File: src/rtl/tetris_timing_pkg.sv
// Shared timing definitions for the falling-piece logic: FSM states, the
// per-level fall periods in 10 ms ticks, and the soft-drop period.
package tetris_timing_pkg;

  localparam int CNT_W           = 7;
  localparam int NUM_LEVELS      = 16;
  localparam int SOFT_DROP_TICKS = 3;

  typedef enum logic [1:0] {
    IDLE  = 2'd0,
    COUNT = 2'd1,
    REQ   = 2'd2
  } state_e;

  localparam logic [CNT_W-1:0] LEVEL_PERIOD [NUM_LEVELS] = '{
    7'd80, 7'd72, 7'd63, 7'd55, 7'd47, 7'd38, 7'd30, 7'd22,
    7'd17, 7'd13, 7'd10, 7'd8,  7'd7,  7'd6,  7'd5,  7'd4
  };

endpackage

File: src/rtl/level_period_lut.sv
// Maps game level and soft-drop to the fall period in ticks. Purely
// combinational; also used by the HUD speed display.
module level_period_lut
  import tetris_timing_pkg::*;
#(
  parameter int LEVEL_W = 4,
  parameter int CNT_W   = tetris_timing_pkg::CNT_W
) (
  input  logic [LEVEL_W-1:0] level,
  input  logic               soft_drop,
  output logic [CNT_W-1:0]   period
);

  localparam int IDX_W = $clog2(NUM_LEVELS);

  logic [IDX_W-1:0] idx;
  logic [CNT_W-1:0] base;

  // NOTE: every signal written here gets a default first, so no path leaves
  // it unassigned and no latch is inferred.
  always_comb begin
    idx = '1;
    if (int'(level) < NUM_LEVELS) idx = IDX_W'(level);
    base   = CNT_W'(LEVEL_PERIOD[idx]);
    period = base;
    // Soft drop only ever speeds the piece up, never slows it down.
    if (soft_drop && (base > CNT_W'(SOFT_DROP_TICKS))) period = CNT_W'(SOFT_DROP_TICKS);
  end

endmodule

File: src/rtl/gravity_timer.sv
// Counts 10 ms ticks and holds a drop request to the movement FSM each time
// the current piece is due to fall one row.
module gravity_timer
  import tetris_timing_pkg::*;
#(
  parameter int LEVEL_W = 4,
  parameter int CNT_W   = tetris_timing_pkg::CNT_W
) (
  input  logic               clk,
  input  logic               reset,
  input  logic               ms10,
  input  logic               enable,
  input  logic               restart,
  input  logic [LEVEL_W-1:0] level,
  input  logic               soft_drop,
  input  logic               drop_ack,
  output logic               drop_req,
  output logic [CNT_W-1:0]   ticks_left
);

  state_e           state_q, state_d;
  logic [CNT_W-1:0] cnt_q, cnt_d;
  logic [CNT_W:0]   cnt_inc;
  logic [CNT_W-1:0] period;
  logic             drop_req_q, drop_req_d;
  logic [CNT_W-1:0] ticks_left_q, ticks_left_d;

  level_period_lut #(
    .LEVEL_W (LEVEL_W),
    .CNT_W   (CNT_W)
  ) u_period_lut (
    .level     (level),
    .soft_drop (soft_drop),
    .period    (period)
  );

  // NOTE: state registers use non-blocking assignments so every flop samples
  // the pre-edge values regardless of statement order.
  always_ff @(posedge clk) begin
    if (reset) begin
      state_q      <= IDLE;
      cnt_q        <= '0;
      drop_req_q   <= 1'b0;
      ticks_left_q <= CNT_W'(LEVEL_PERIOD[0]);
    end else begin
      state_q      <= state_d;
      cnt_q        <= cnt_d;
      drop_req_q   <= drop_req_d;
      ticks_left_q <= ticks_left_d;
    end
  end

  always_comb begin
    state_d = state_q;
    cnt_d   = cnt_q;
    cnt_inc = {1'b0, cnt_q} + (CNT_W+1)'(1);
    if (!enable) begin
      // Pausing mid-count keeps progress; pausing on a request discards it.
      state_d = IDLE;
      if (state_q == REQ) cnt_d = '0;
    end else begin
      unique case (state_q)
        IDLE: state_d = COUNT;
        COUNT: begin
          if (restart) begin
            cnt_d = '0;
          end else if (ms10) begin
            // >= so a period shortened mid-count fires on the next tick.
            if (cnt_inc >= {1'b0, period}) begin
              state_d = REQ;
              cnt_d   = '0;
            end else begin
              cnt_d = cnt_inc[CNT_W-1:0];
            end
          end
        end
        REQ: begin
          if (drop_ack) begin
            state_d = COUNT;
            cnt_d   = '0;
          end
        end
        default: begin
          state_d = IDLE;
          cnt_d   = '0;
        end
      endcase
    end
  end

  always_comb begin
    drop_req_d   = (state_d == REQ);
    ticks_left_d = '0;
    if ((state_d != REQ) && (period > cnt_d)) ticks_left_d = period - cnt_d;
  end

  assign drop_req   = drop_req_q;
  assign ticks_left = ticks_left_q;

endmodule

File: config.mk
export PLATFORM = asap7
export DESIGN_NAME = gravity_timer
export DESIGN_NICKNAME = d
export VERILOG_FILES = /design/src/rtl/tetris_timing_pkg.sv /design/src/rtl/level_period_lut.sv /design/src/rtl/gravity_timer.sv
export SDC_FILE = /design/constraint.sdc
export NUM_CORES = 1
export LEC_CHECK = 0
export BUFFER_PORTS_ARGS = -buffer_cell BUFx2_ASAP7_75t_R
export CAP_MARGIN = 20
export CELL_PAD_IN_SITES_DETAIL_PLACEMENT = 0
export CELL_PAD_IN_SITES_GLOBAL_PLACEMENT = 1
export CORE_MARGIN = 1.5
export CORE_UTILIZATION = 40
export CORNER = TC
export CTS_BUF_LIST = BUFx4_ASAP7_75t_R BUFx8_ASAP7_75t_R
export DETAILED_ROUTE_END_ITERATION = 10
export GPL_TIMING_DRIVEN = 0
export HOLD_SLACK_MARGIN = 3.0
export PLACE_DENSITY = 0.78
export SETUP_SLACK_MARGIN = 20.0
export SKIP_LAST_GASP = 1
export SYNTH_ARGS = -nofsm -noshare
export SYNTH_HDL_FRONTEND = slang
export SYNTH_SLANG_ARGS = --single-unit
File: constraint.sdc
# times in ps, capacitances in fF
create_clock -name clk -period 640 [get_ports clk]
set_input_delay 128 -clock clk [delete_from_list [all_inputs] [get_ports clk]]
set_output_delay 128 -clock clk [all_outputs]
set_load 5 [all_outputs]
==> summary.md, run 1 <==
| Metric | Value |
|---|---|
| ANT nets after route | 0 |
| PD cells | around 3200 mW/mm² |
| Grt total ovfl | 0 |
| Finished Cell Area | between 20 and 30 µm² |
| Worst-path fanout max | 9 |
| Placed instance area | around 28 µm² |
| Tmin final | 574 ps |
| Router iterations before antenna repair | 2 |
| Syn_area_per_cell | ~0.11 µm² |
| Largest net degree at the start of global routing | 11 |
| Post-CTS Setup Repair Bufs | 0 |
| Setup Total Neg Slack | 0 ps |
| WHS Path Cells | 2 |
| DR vias/cell | ~6.6 |
| Hold Fails Final Rpt | 0 |
| Clock latency on the worst-skew pair | 51 ps |
| Die extent in x | ~11 µm |
| Synth warn | 1 |
| Setup Viol. Count Final | 0 |
| # resized after CTS | 0 |
| Core Rows | 29 |
| GRT Util Overall | just over 5% |
| Hold Crit Start | state_q[1] |
| DRC violations left | 0 |
| Syn Nets | between 200 and 250 |
| Starting density of the core | 41.2% |
| CP Capture Type | flip-flop |
| Switching share of power | between 30% and 40% |
| Netlist cell types | 37 |
| H-tree depth | 1 |
| Clock Skews | 2.27 ps |
| Num ports | 19 |
| Fraction of layout cells with a size suffix above 1 | ~37% |
| Synthesized flop and latch total | 16 |
| Clk sinks | 16 |
| Seq/Total Area, Yosys | 18.1% |
| Via count | between 2,000 and 2,500 |
| Clk slew on worst S/H paths | ~20 ps |
| Synth Flop Type | DFFHQNx1 |
| First-iteration detailed-routing DRC count | 20 |
| Reg-to-Reg Start | cnt_q[2] |
| CTS tree | done |
| Total wire length | a little under 500 µm |
| Final nets | 261 |
| Outcome | finished, final reports clean |
| Sequential power share | between 30% and 40% |
| Tcrit/Tclk final | between 80% and 90% |
| R2R depth | 16 |
| Crit path cell chain | BUFx2 -> INVx1 -> OAI21x1 -> AO21x1 -> AO32x1 -> OR3x1 -> OAI21x1 -> AO21x1 -> INVx1 -> FAx1 -> OA22x2 -> AOI21x1 -> MAJx2 -> MAJx2 -> XNOR2x2 -> AO31x2 |
| Maximum VDD drop | 687 µV |
| Slowest stage cell, crit path | AO21x1 |
| DIE AREA | roughly 120 µm² |
| Worst r2r dst | ticks_left[6] |
| Final antenna diode count | 0 |
| Max frequency | around 1700 MHz |
| CTS Buffer Depth | 2 |
| GPL Wtd Cong | about 0.53 |
| Internal power | around 0.062 mW |
| Drt wl/cell | roughly 1.6 µm |
| Worst slew margin | 78.8% |
| IO buf count | 14 |
| Cell Area, Synth | between 20 and 30 µm² |
| Vias in the first global route | 1,841 |
| Clock power share | 25.6% |
| Final Max Tran Viols | 0 |
| Count of mapped cells out of synthesis | 230 |
| Critical path class | in -> reg |
| Switch Pwr | around 0.03 mW |
| Endpoint of the worst hold path | state_q[0] |
| Die height | 11.0 µm |
| Comb power frac | between 30% and 40% |
| Unrepaired setup endpoints after global routing | false |
| Final core occ | between 40% and 50% |
| Worst hold path type | reg -> reg |
| Leak | 25.4 nW |
| Worst setup SP type | input pin |
| WP data arrival | a little over 600 ps |
| Crit path from | level[1] |
| First-pass GRT wire length | just over 800 µm |
| Crit path required time | between 600 and 700 ps |
| R2R setup slack | 82 ps |
| CP peak stage delay | about 42 ps |
| Max-cap violations | 0 |
| CTS buffer count | 3 |
| Worst Tran Pin Value | about 68 ps |
| FFs w/ async S/R, synth | 0% |
| HPWL Detailed | between 300 and 400 µm |
| CTS Root Cell | BUFx4 |
| Core Area | approximately 63 µm² |
| Synth-to-Final Area Change | 12.4% |
| Cts hold-fix bufs | 0 |
-- cell usage after synthesis, drive strengths merged, types with 3 or more instances --
library cell | n | area share [%]
AND2 | 12 | 4.1
AND3 | 17 | 5.8
AND4 | 7 | 2.8
AO21 | 22 | 7.6
AO32 | 5 | 2.3
BUF | 13 | 4.6
DFFHQN | 16 | 18
INV | 32 | 5.4
MAJ | 3 | 1.5
NAND2 | 12 | 4.3
NOR2 | 13 | 4.4
OA21 | 6 | 2.4
OA211 | 3 | 1.4
OA22 | 5 | 2.8
OAI21 | 12 | 5.4
OR2 | 8 | 2.7
OR3 | 9 | 3.2
OR4 | 7 | 2.8
XNOR2 | 12 | 7.5
XOR2 | 3 | 1.9
-- final cells by class --
| type | count | area [µm²] |
|---|---|---|
| timing repair buffer | 14 | 1.02 |
| fill | 375 | 33.6 |
| tap | 58 | 1.69 |
| clock buffer | 4 | 0.481 |
| buffer | 13 | 1.18 |
| sequential | 16 | 4.67 |
| inverter | 32 | 1.40 |
| multi-input combinational | 169 | 18.5 |
-- power by group through the flow --
| stage | clock network, mW | logic, mW | registers, mW |
|---|---|---|---|
| 2_1_floorplan | 0 | 0.0312 | 0.0334 |
| 3_3_place_gp | 0 | 0.0359 | 0.0335 |
| 3_5_place_dp | 0 | 0.0361 | 0.0335 |
| 4_1_cts | 0.0239 | 0.0361 | 0.0323 |
| 5_1_grt | 0.0247 | 0.0377 | 0.0324 |
| 6_report | 0.0235 | 0.0359 | 0.0323 |
-- state kept, by name, indices dropped and copies added (netlist names) --
name and cells:
state_q 2, ticks_left 7, cnt_q 7
-- placed cells by master, fill, tap and decap left out, types with 5 or more instances in the layout --
| cell | count |
|---|---|
| OR4x1 | 7 |
| OR2x2 | 8 |
| NOR2x1 | 13 |
| INVx1 | 32 |
| OR3x1 | 8 |
| AO32x1 | 5 |
| DFFHQNx1 | 16 |
| NAND2x1 | 11 |
| AO21x1 | 20 |
| OAI21x1 | 12 |
| OA22x2 | 5 |
| OA21x2 | 6 |
| AND3x1 | 17 |
| AND4x1 | 6 |
| BUFx2 | 23 |
| AND2x2 | 12 |
| XNOR2x2 | 11 |
-- metal layers --
layer  routed length [µm]  vias to the layer above  GRT usage (%)
M2                    207                     1109           11.0
M7                      0                        -              0
M5                     12                        0           1.21
M4                     24                       10           1.21
M6                      0                        0              0
M1                      -                      831              -
M3                    246                       69           10.8
-- cell families (layout without fill, tap and decap cells) --
kind of cell,count (synthesis),count (layout),synth area share (%)
simple gates,87,87,31.7
xor+xnor,15,15,9.39
compound gates,63,63,28.5
fa+ha+maj,4,4,2.32
flops,16,16,18.1
buf+inv,45,63,10.0
-- critical path, delay by kind of cell --
kind,cells,cell delay [ps]
adders and majority gates,3,99
xor gates and xnor gates,1,29
and+or+nand+nor,1,30
buffers and inverters,3,71
AOI/OAI and AO/OA,8,253
-- per-stage QoR --
step | hold slack, ps | instances | worst slack (ps) | total power [mW]
2_1_floorplan | 79.1 | 230 | 54.4 | 0.0646
3_3_place_gp | 83.0 | 302 | 10.1 | 0.0694
3_5_place_dp | 82.6 | 302 | 10.2 | 0.0695
4_1_cts | 84.0 | 306 | 69.0 | 0.0924
5_1_grt | 87.6 | 306 | 47.7 | 0.0948
6_report | 83.9 | 306 | 65.8 | 0.0918
-- worst max-delay path by stage --
stage	to	depth (start not counted)
2_1_floorplan	ticks_left[0]	15
3_3_place_gp	ticks_left[6]	16
3_5_place_dp	ticks_left[6]	16
4_1_cts	ticks_left[6]	16
5_1_grt	ticks_left[6]	16
6_report	ticks_left[6]	16
Power figures use the tool's default switching activity.
==> run 2, diff against run 1 <==
CTS_CLUSTER_DIAMETER = 5   (was not set)
REMOVE_ABC_BUFFERS = 1   (was not set)
==> summary.md, run 2 (same netlist as run 1, synthesis figures left out) <==
| Metric | Value |
|---|---|
| Buf+Inv Stages, Crit Path | 3 |
| Delay-heaviest family, CP | compound AO/OA/AOI/OAI gates |
| DIE AREA | about 120 µm² |
| CTS Buffer Depth | 2 |
| Final nets | about 250 |
| Tcrit/Tclk final | 89.3% |
| Slowest stage cell, crit path | AO21x1 |
| Final antenna diode count | 0 |
| GPL Wtd Cong | just over 0.5 |
| Critical path class | in -> reg |
| Cts hold-fix bufs | 0 |
| DRC violations left | 0 |
| Fillers | approximately 380 |
| Maximum VDD drop | 682 µV |
| Unrepaired setup endpoints after global routing | false |
| Setup Viol. Count Final | 0 |
| M4 routed WL | approximately 20 µm |
| Leak | between 20 and 25 nW |
| Clk sinks | 16 |
| Total wire length | 480 µm |
| Core Area | around 63 µm² |
| Worst Tran Pin Value | between 80 and 90 ps |
| CP peak stage delay | between 40 and 50 ps |
| CTS buffer count | 3 |
| Hold Fails Final Rpt | 0 |
| Tmin final | roughly 570 ps |
| Final Max Tran Viols | 0 |
| Worst slew margin | between 70% and 80% |
| WL M3 | between 200 and 250 µm |
| Vias in the first global route | 1,777 |
| GRT Util Overall | about 5% |
| Num ports | 19 |
| CTS Root Cell | BUFx4 |
| Fraction of layout cells with a size suffix above 1 | about 34% |
| # resized after CTS | 0 |
| Clk slew on worst S/H paths | 21 ps |
| Outcome | finished, final reports clean |
| Clock Skews | 3.61 ps |
| Clock latency on the worst-skew pair | between 50 and 60 ps |
| Largest net degree at the start of global routing | 18 |
| Hold Crit Start | state_q[1] |
| WHS Path Cells | 2 |
| Most common cell after layout, fill and taps aside | INVx1 |
| First-pass GRT wire length | roughly 800 µm |
| Crit path required time | slightly below 700 ps |
| PD cells | about 3000 mW/mm² |
| IO buf count | 18 |
| Worst hold path type | reg -> reg |
| ANT nets after route | 0 |
| Final core occ | between 40% and 50% |
| Worst r2r dst | ticks_left[6] |
| First-iteration detailed-routing DRC count | 47 |
| CTS tree | done |
| Drt wl/cell | 1.62 µm |
| Highest-count cells in the layout ignoring fill and taps | INVx1, AO21x1, BUFx2, AND3x1, DFFHQNx1 |
| Post-CTS Setup Repair Bufs | 0 |
| Grt total ovfl | 0 |
| Setup Total Neg Slack | 0 ps |
| Die extent in x | 11.0 µm |
| Via count | around 1,900 |
| M2 Wirelength | between 200 and 250 µm |
| CP Capture Type | flip-flop |
| H-tree depth | 1 |
| Crit path cell chain | BUFx2 -> INVx1 -> OAI21x1 -> AO21x1 -> AO32x1 -> OR3x1 -> OAI21x1 -> AO21x1 -> INVx1 -> FAx1 -> OA22x2 -> AOI21x1 -> MAJx2 -> MAJx2 -> XNOR2x2 -> AO31x2 |
| Worst Slack Setup Final | just under 70 ps |
| Worst setup SP type | input pin |
| Synth-to-Final Area Change | 8.26% |
| Max frequency | between 1500 and 2000 MHz |
| R2R setup slack | approximately 70 ps |
| Starting density of the core | between 40% and 50% |
| DR vias/cell | roughly 6.5 |
| WP data arrival | between 600 and 700 ps |
| R2R depth | 15 |
| Core Rows | 29 |
| Endpoint of the worst hold path | state_q[0] |
| Router iterations before antenna repair | 2 |
| Pre-CTS WS | 11.3 ps |
| Die height | about 11 µm |
| Max-cap violations | 0 |
| Worst-path fanout max | 9 |
| Reg-to-Reg Start | cnt_q[1] |
| HPWL Detailed | between 300 and 400 µm |
| Max layer used | M5 |
-- run 2: changes by cell type in the layout (fill, tap and decap cells not counted) --
cell and change:
BUFx2 -5, BUFx6f -3, BUFx3 -1, BUFx8 -1
-- run 2: worst min-delay path, stage by stage (launching register included) --
cell and delay [ps]:
DFFHQNx1 58, AO21x1 23, AND4x1 17
-- run 2: report_power, final --
group          internal, mW  total (mW)  switching [mW]
Combinational        0.0157      0.0340          0.0182
Sequential           0.0315      0.0327         0.00118
Clock               0.00853      0.0181         0.00957
Total                0.0558      0.0848          0.0290
-- run 2: metrics by stage --
step | cells | hold slack [ps] | instance area (µm²) | total power, mW
3_3_place_gp | 293 | 80.9 | 27.6 | 0.0678
4_1_cts | 296 | 82.3 | 27.9 | 0.0851
2_1_floorplan | 217 | 79.1 | 24.6 | 0.0614
6_report | 296 | 82.4 | 27.9 | 0.0848
3_5_place_dp | 293 | 81.8 | 27.6 | 0.0679
5_1_grt | 296 | 85.4 | 27.9 | 0.0879
-- run 2: worst max path at each step --
stage | start | cells after the start | slack, ps | endpoint
floorplan | level[1] | 15 | 78 | ticks_left[6]
finish | level[1] | 16 | 68 | ticks_left[6]
CTS | level[1] | 16 | 69 | ticks_left[6]
detailed placement | level[1] | 16 | 11 | ticks_left[6]
global placement | level[1] | 16 | 13 | ticks_left[6]
global route | level[1] | 16 | 50 | ticks_left[6]
-- run 2: layer usage --
metal	global-route usage (%)	vias to the layer above
M3	9.94	58
M7	0	-
M2	11.6	1045
M5	1.75	0
M4	0.784	14
M6	0	0
M1	-	812
-- run 2: layout make-up --
class / instances / area (µm²) / share of cell area [%]
multi-input cells: 169 / 18.5 / 66.4
flip-flops and latches: 16 / 4.67 / 16.7
repair buffers: 18 / 1.31 / 4.70
inverters: 32 / 1.40 / 5.02
well taps: 58 / 1.69 / 6.06
clock buffers: 3 / 0.306 / 1.10
==> run 3, diff against run 2 <==
CORE_ASPECT_RATIO = 0.7   (was not set)
TNS_END_PERCENT = 1   (was not set)
==> summary.md, run 3 (same netlist as run 1, synthesis figures left out) <==
| Metric | Value |
|---|---|
| Outcome | finished, final reports clean |
| Vias in the first global route | ~1,700 |
| Total wire length | just under 500 µm |
| R2R depth | 15 |
| WP data arrival | ~610 ps |
| Grt total ovfl | 0 |
| # resized after CTS | 0 |
| Worst hold path type | reg -> reg |
| Maximum VDD drop | 896 µV |
| Worst-path fanout max | 9 |
| Post-CTS Setup Repair Bufs | 0 |
| Leak | roughly 24 nW |
| Die height | 9.71 µm |
| Reg-to-Reg Start | cnt_q[1] |
| Worst r2r dst | ticks_left[6] |
| DRC violations left | 0 |
| CTS Buffer Depth | 2 |
| M4 routed WL | roughly 35 µm |
| Setup Total Neg Slack | 0 ps |
| Worst setup SP type | input pin |
| CP Capture Type | flip-flop |
| Cts hold-fix bufs | 0 |
| Via count | between 1,500 and 2,000 |
| Final Max Tran Viols | 0 |
| Crit path required time | about 700 ps |
| Fillers | 342 |
| Clock latency on the worst-skew pair | 51 ps |
| GPL Wtd Cong | about 0.50 |
| CTS Root Cell | BUFx4 |
| Endpoint of the worst hold path | state_q[0] |
| Synth-to-Final Area Change | 7.81% |
| Most common cell after layout, fill and taps aside | INVx1 |
| ANT nets after route | 0 |
| HPWL Detailed | ~400 µm |
| Drt wl/cell | between 1.5 and 2 µm |
| CTS buffer count | 3 |
| Clock Skews | approximately 2.3 ps |
| Worst slew margin | about three quarters |
| Router iterations before antenna repair | 2 |
| Clock power share | between 20% and 30% |
| Core Rows | 24 |
| Tcrit/Tclk final | about nine tenths |
| Finished Cell Area | 27.8 µm² |
| H-tree depth | 1 |
| Sequential power share | 36.2% |
| Largest net degree at the start of global routing | 18 |
| Die extent in x | around 13 µm |
| CTS tree | done |
| Unrepaired setup endpoints after global routing | false |
| Core Area | a little over 60 µm² |
| Switch Pwr | 0.0296 mW |
| Hold Crit Start | state_q[1] |
| PD cells | approximately 3300 mW/mm² |
| Clk slew on worst S/H paths | 20 ps |
| DR vias/cell | between 6 and 7 |
| Inst Count DP | approximately 280 |
| WHS Path Cells | 2 |
| Highest-count cells in the layout ignoring fill and taps | INVx1, AO21x1, BUFx2, AND3x1, DFFHQNx1 |
| Starting density of the core | roughly two fifths |
| GRT Util Overall | ~4.9% |
| Tmin final | approximately 570 ps |
| Max frequency | 1760 MHz |
| R2R setup slack | roughly 73 ps |
| Comb power frac | approximately 38% |
| M2 Wirelength | between 200 and 250 µm |
| Num ports | 19 |
| Final nets | about 250 |
| Critical path class | in -> reg |
| Worst Tran Pin Value | 83.4 ps |
| DIE AREA | 122 µm² |
| IO buf count | 18 |
| Final antenna diode count | 0 |
| WHS | approximately 80 ps |
| Clk sinks | 16 |
| Placed instance area | approximately 27 µm² |
| Fraction of layout cells with a size suffix above 1 | between 30% and 40% |
| Internal power | 0.0609 mW |
| Non-filler instance count after layout | between 200 and 300 |
| First-iteration detailed-routing DRC count | 43 |
| Setup Viol. Count Final | 0 |
| First-pass GRT wire length | around 800 µm |
| WL M3 | 205 µm |
| Switching share of power | 32.7% |
| Max-cap violations | 0 |
| Hold Fails Final Rpt | 0 |
run 3: per-stage QoR:
step	worst slack [ps]	util, %	power [mW]
2_1_floorplan	78.5	-	0.0614
3_3_place_gp	12.1	44.1	0.0680
3_5_place_dp	14.1	44.1	0.0680
4_1_cts	71.9	44.8	0.0909
5_1_grt	50.5	44.8	0.0935
6_report	72.5	44.8	0.0906
run 3: power groups by stage:
stage	Sequential (mW)	Combinational, mW	Clock [mW]
final	0.0327	0.0341	0.0237
after global routing	0.0328	0.0357	0.0249
after CTS	0.0327	0.0341	0.0240
after detailed placement	0.0339	0.0341	0
after global placement	0.0339	0.0341	0
after floorplan	0.0337	0.0276	0
run 3: worst max path at each step:
stage | startpoint | to | slack (ps) | cells past startpoint
2_1_floorplan | level[1] | ticks_left[6] | 78 | 15
3_3_place_gp | level[1] | ticks_left[6] | 12 | 16
3_5_place_dp | level[1] | ticks_left[6] | 14 | 16
4_1_cts | cnt_q[0] | ticks_left[6] | 72 | 15
5_1_grt | cnt_q[1] | ticks_left[6] | 50 | 15
6_report | level[1] | ticks_left[6] | 73 | 16
run 3: critical path, cell delays in order:
cell	delay, ps
BUFx2	21
INVx1	25
OAI21x1	26
AO21x1	42
AO32x1	40
OR3x1	31
OAI21x1	37
AO21x1	36
INVx1	22
FAx1	39
OA22x2	36
AOI21x1	14
MAJx2	31
MAJx2	28
XNOR2x2	29
AO31x2	20
run 3: routing by layer:
metal / up-vias / share of wire (%) / track usage [%]
M4: 12 / 7.1 / 1.08
M1: 815 / - / -
M6: 0 / 0 / 0
M3: 80 / 42 / 8.22
M7: - / 0 / 0
M5: 0 / 2.4 / 1.45
M2: 1053 / 48 / 13.1
run 3: layout make-up:
cell class | instances | area (µm²) | share of cell area (%)
Clock buffer | 4 | 0.481 | 1.73
Inverter | 32 | 1.40 | 5.04
Multi-Input combinational cell | 169 | 18.5 | 66.7
Sequential cell | 16 | 4.67 | 16.8
Tap cell | 48 | 1.40 | 5.04
Timing Repair Buffer | 18 | 1.31 | 4.72
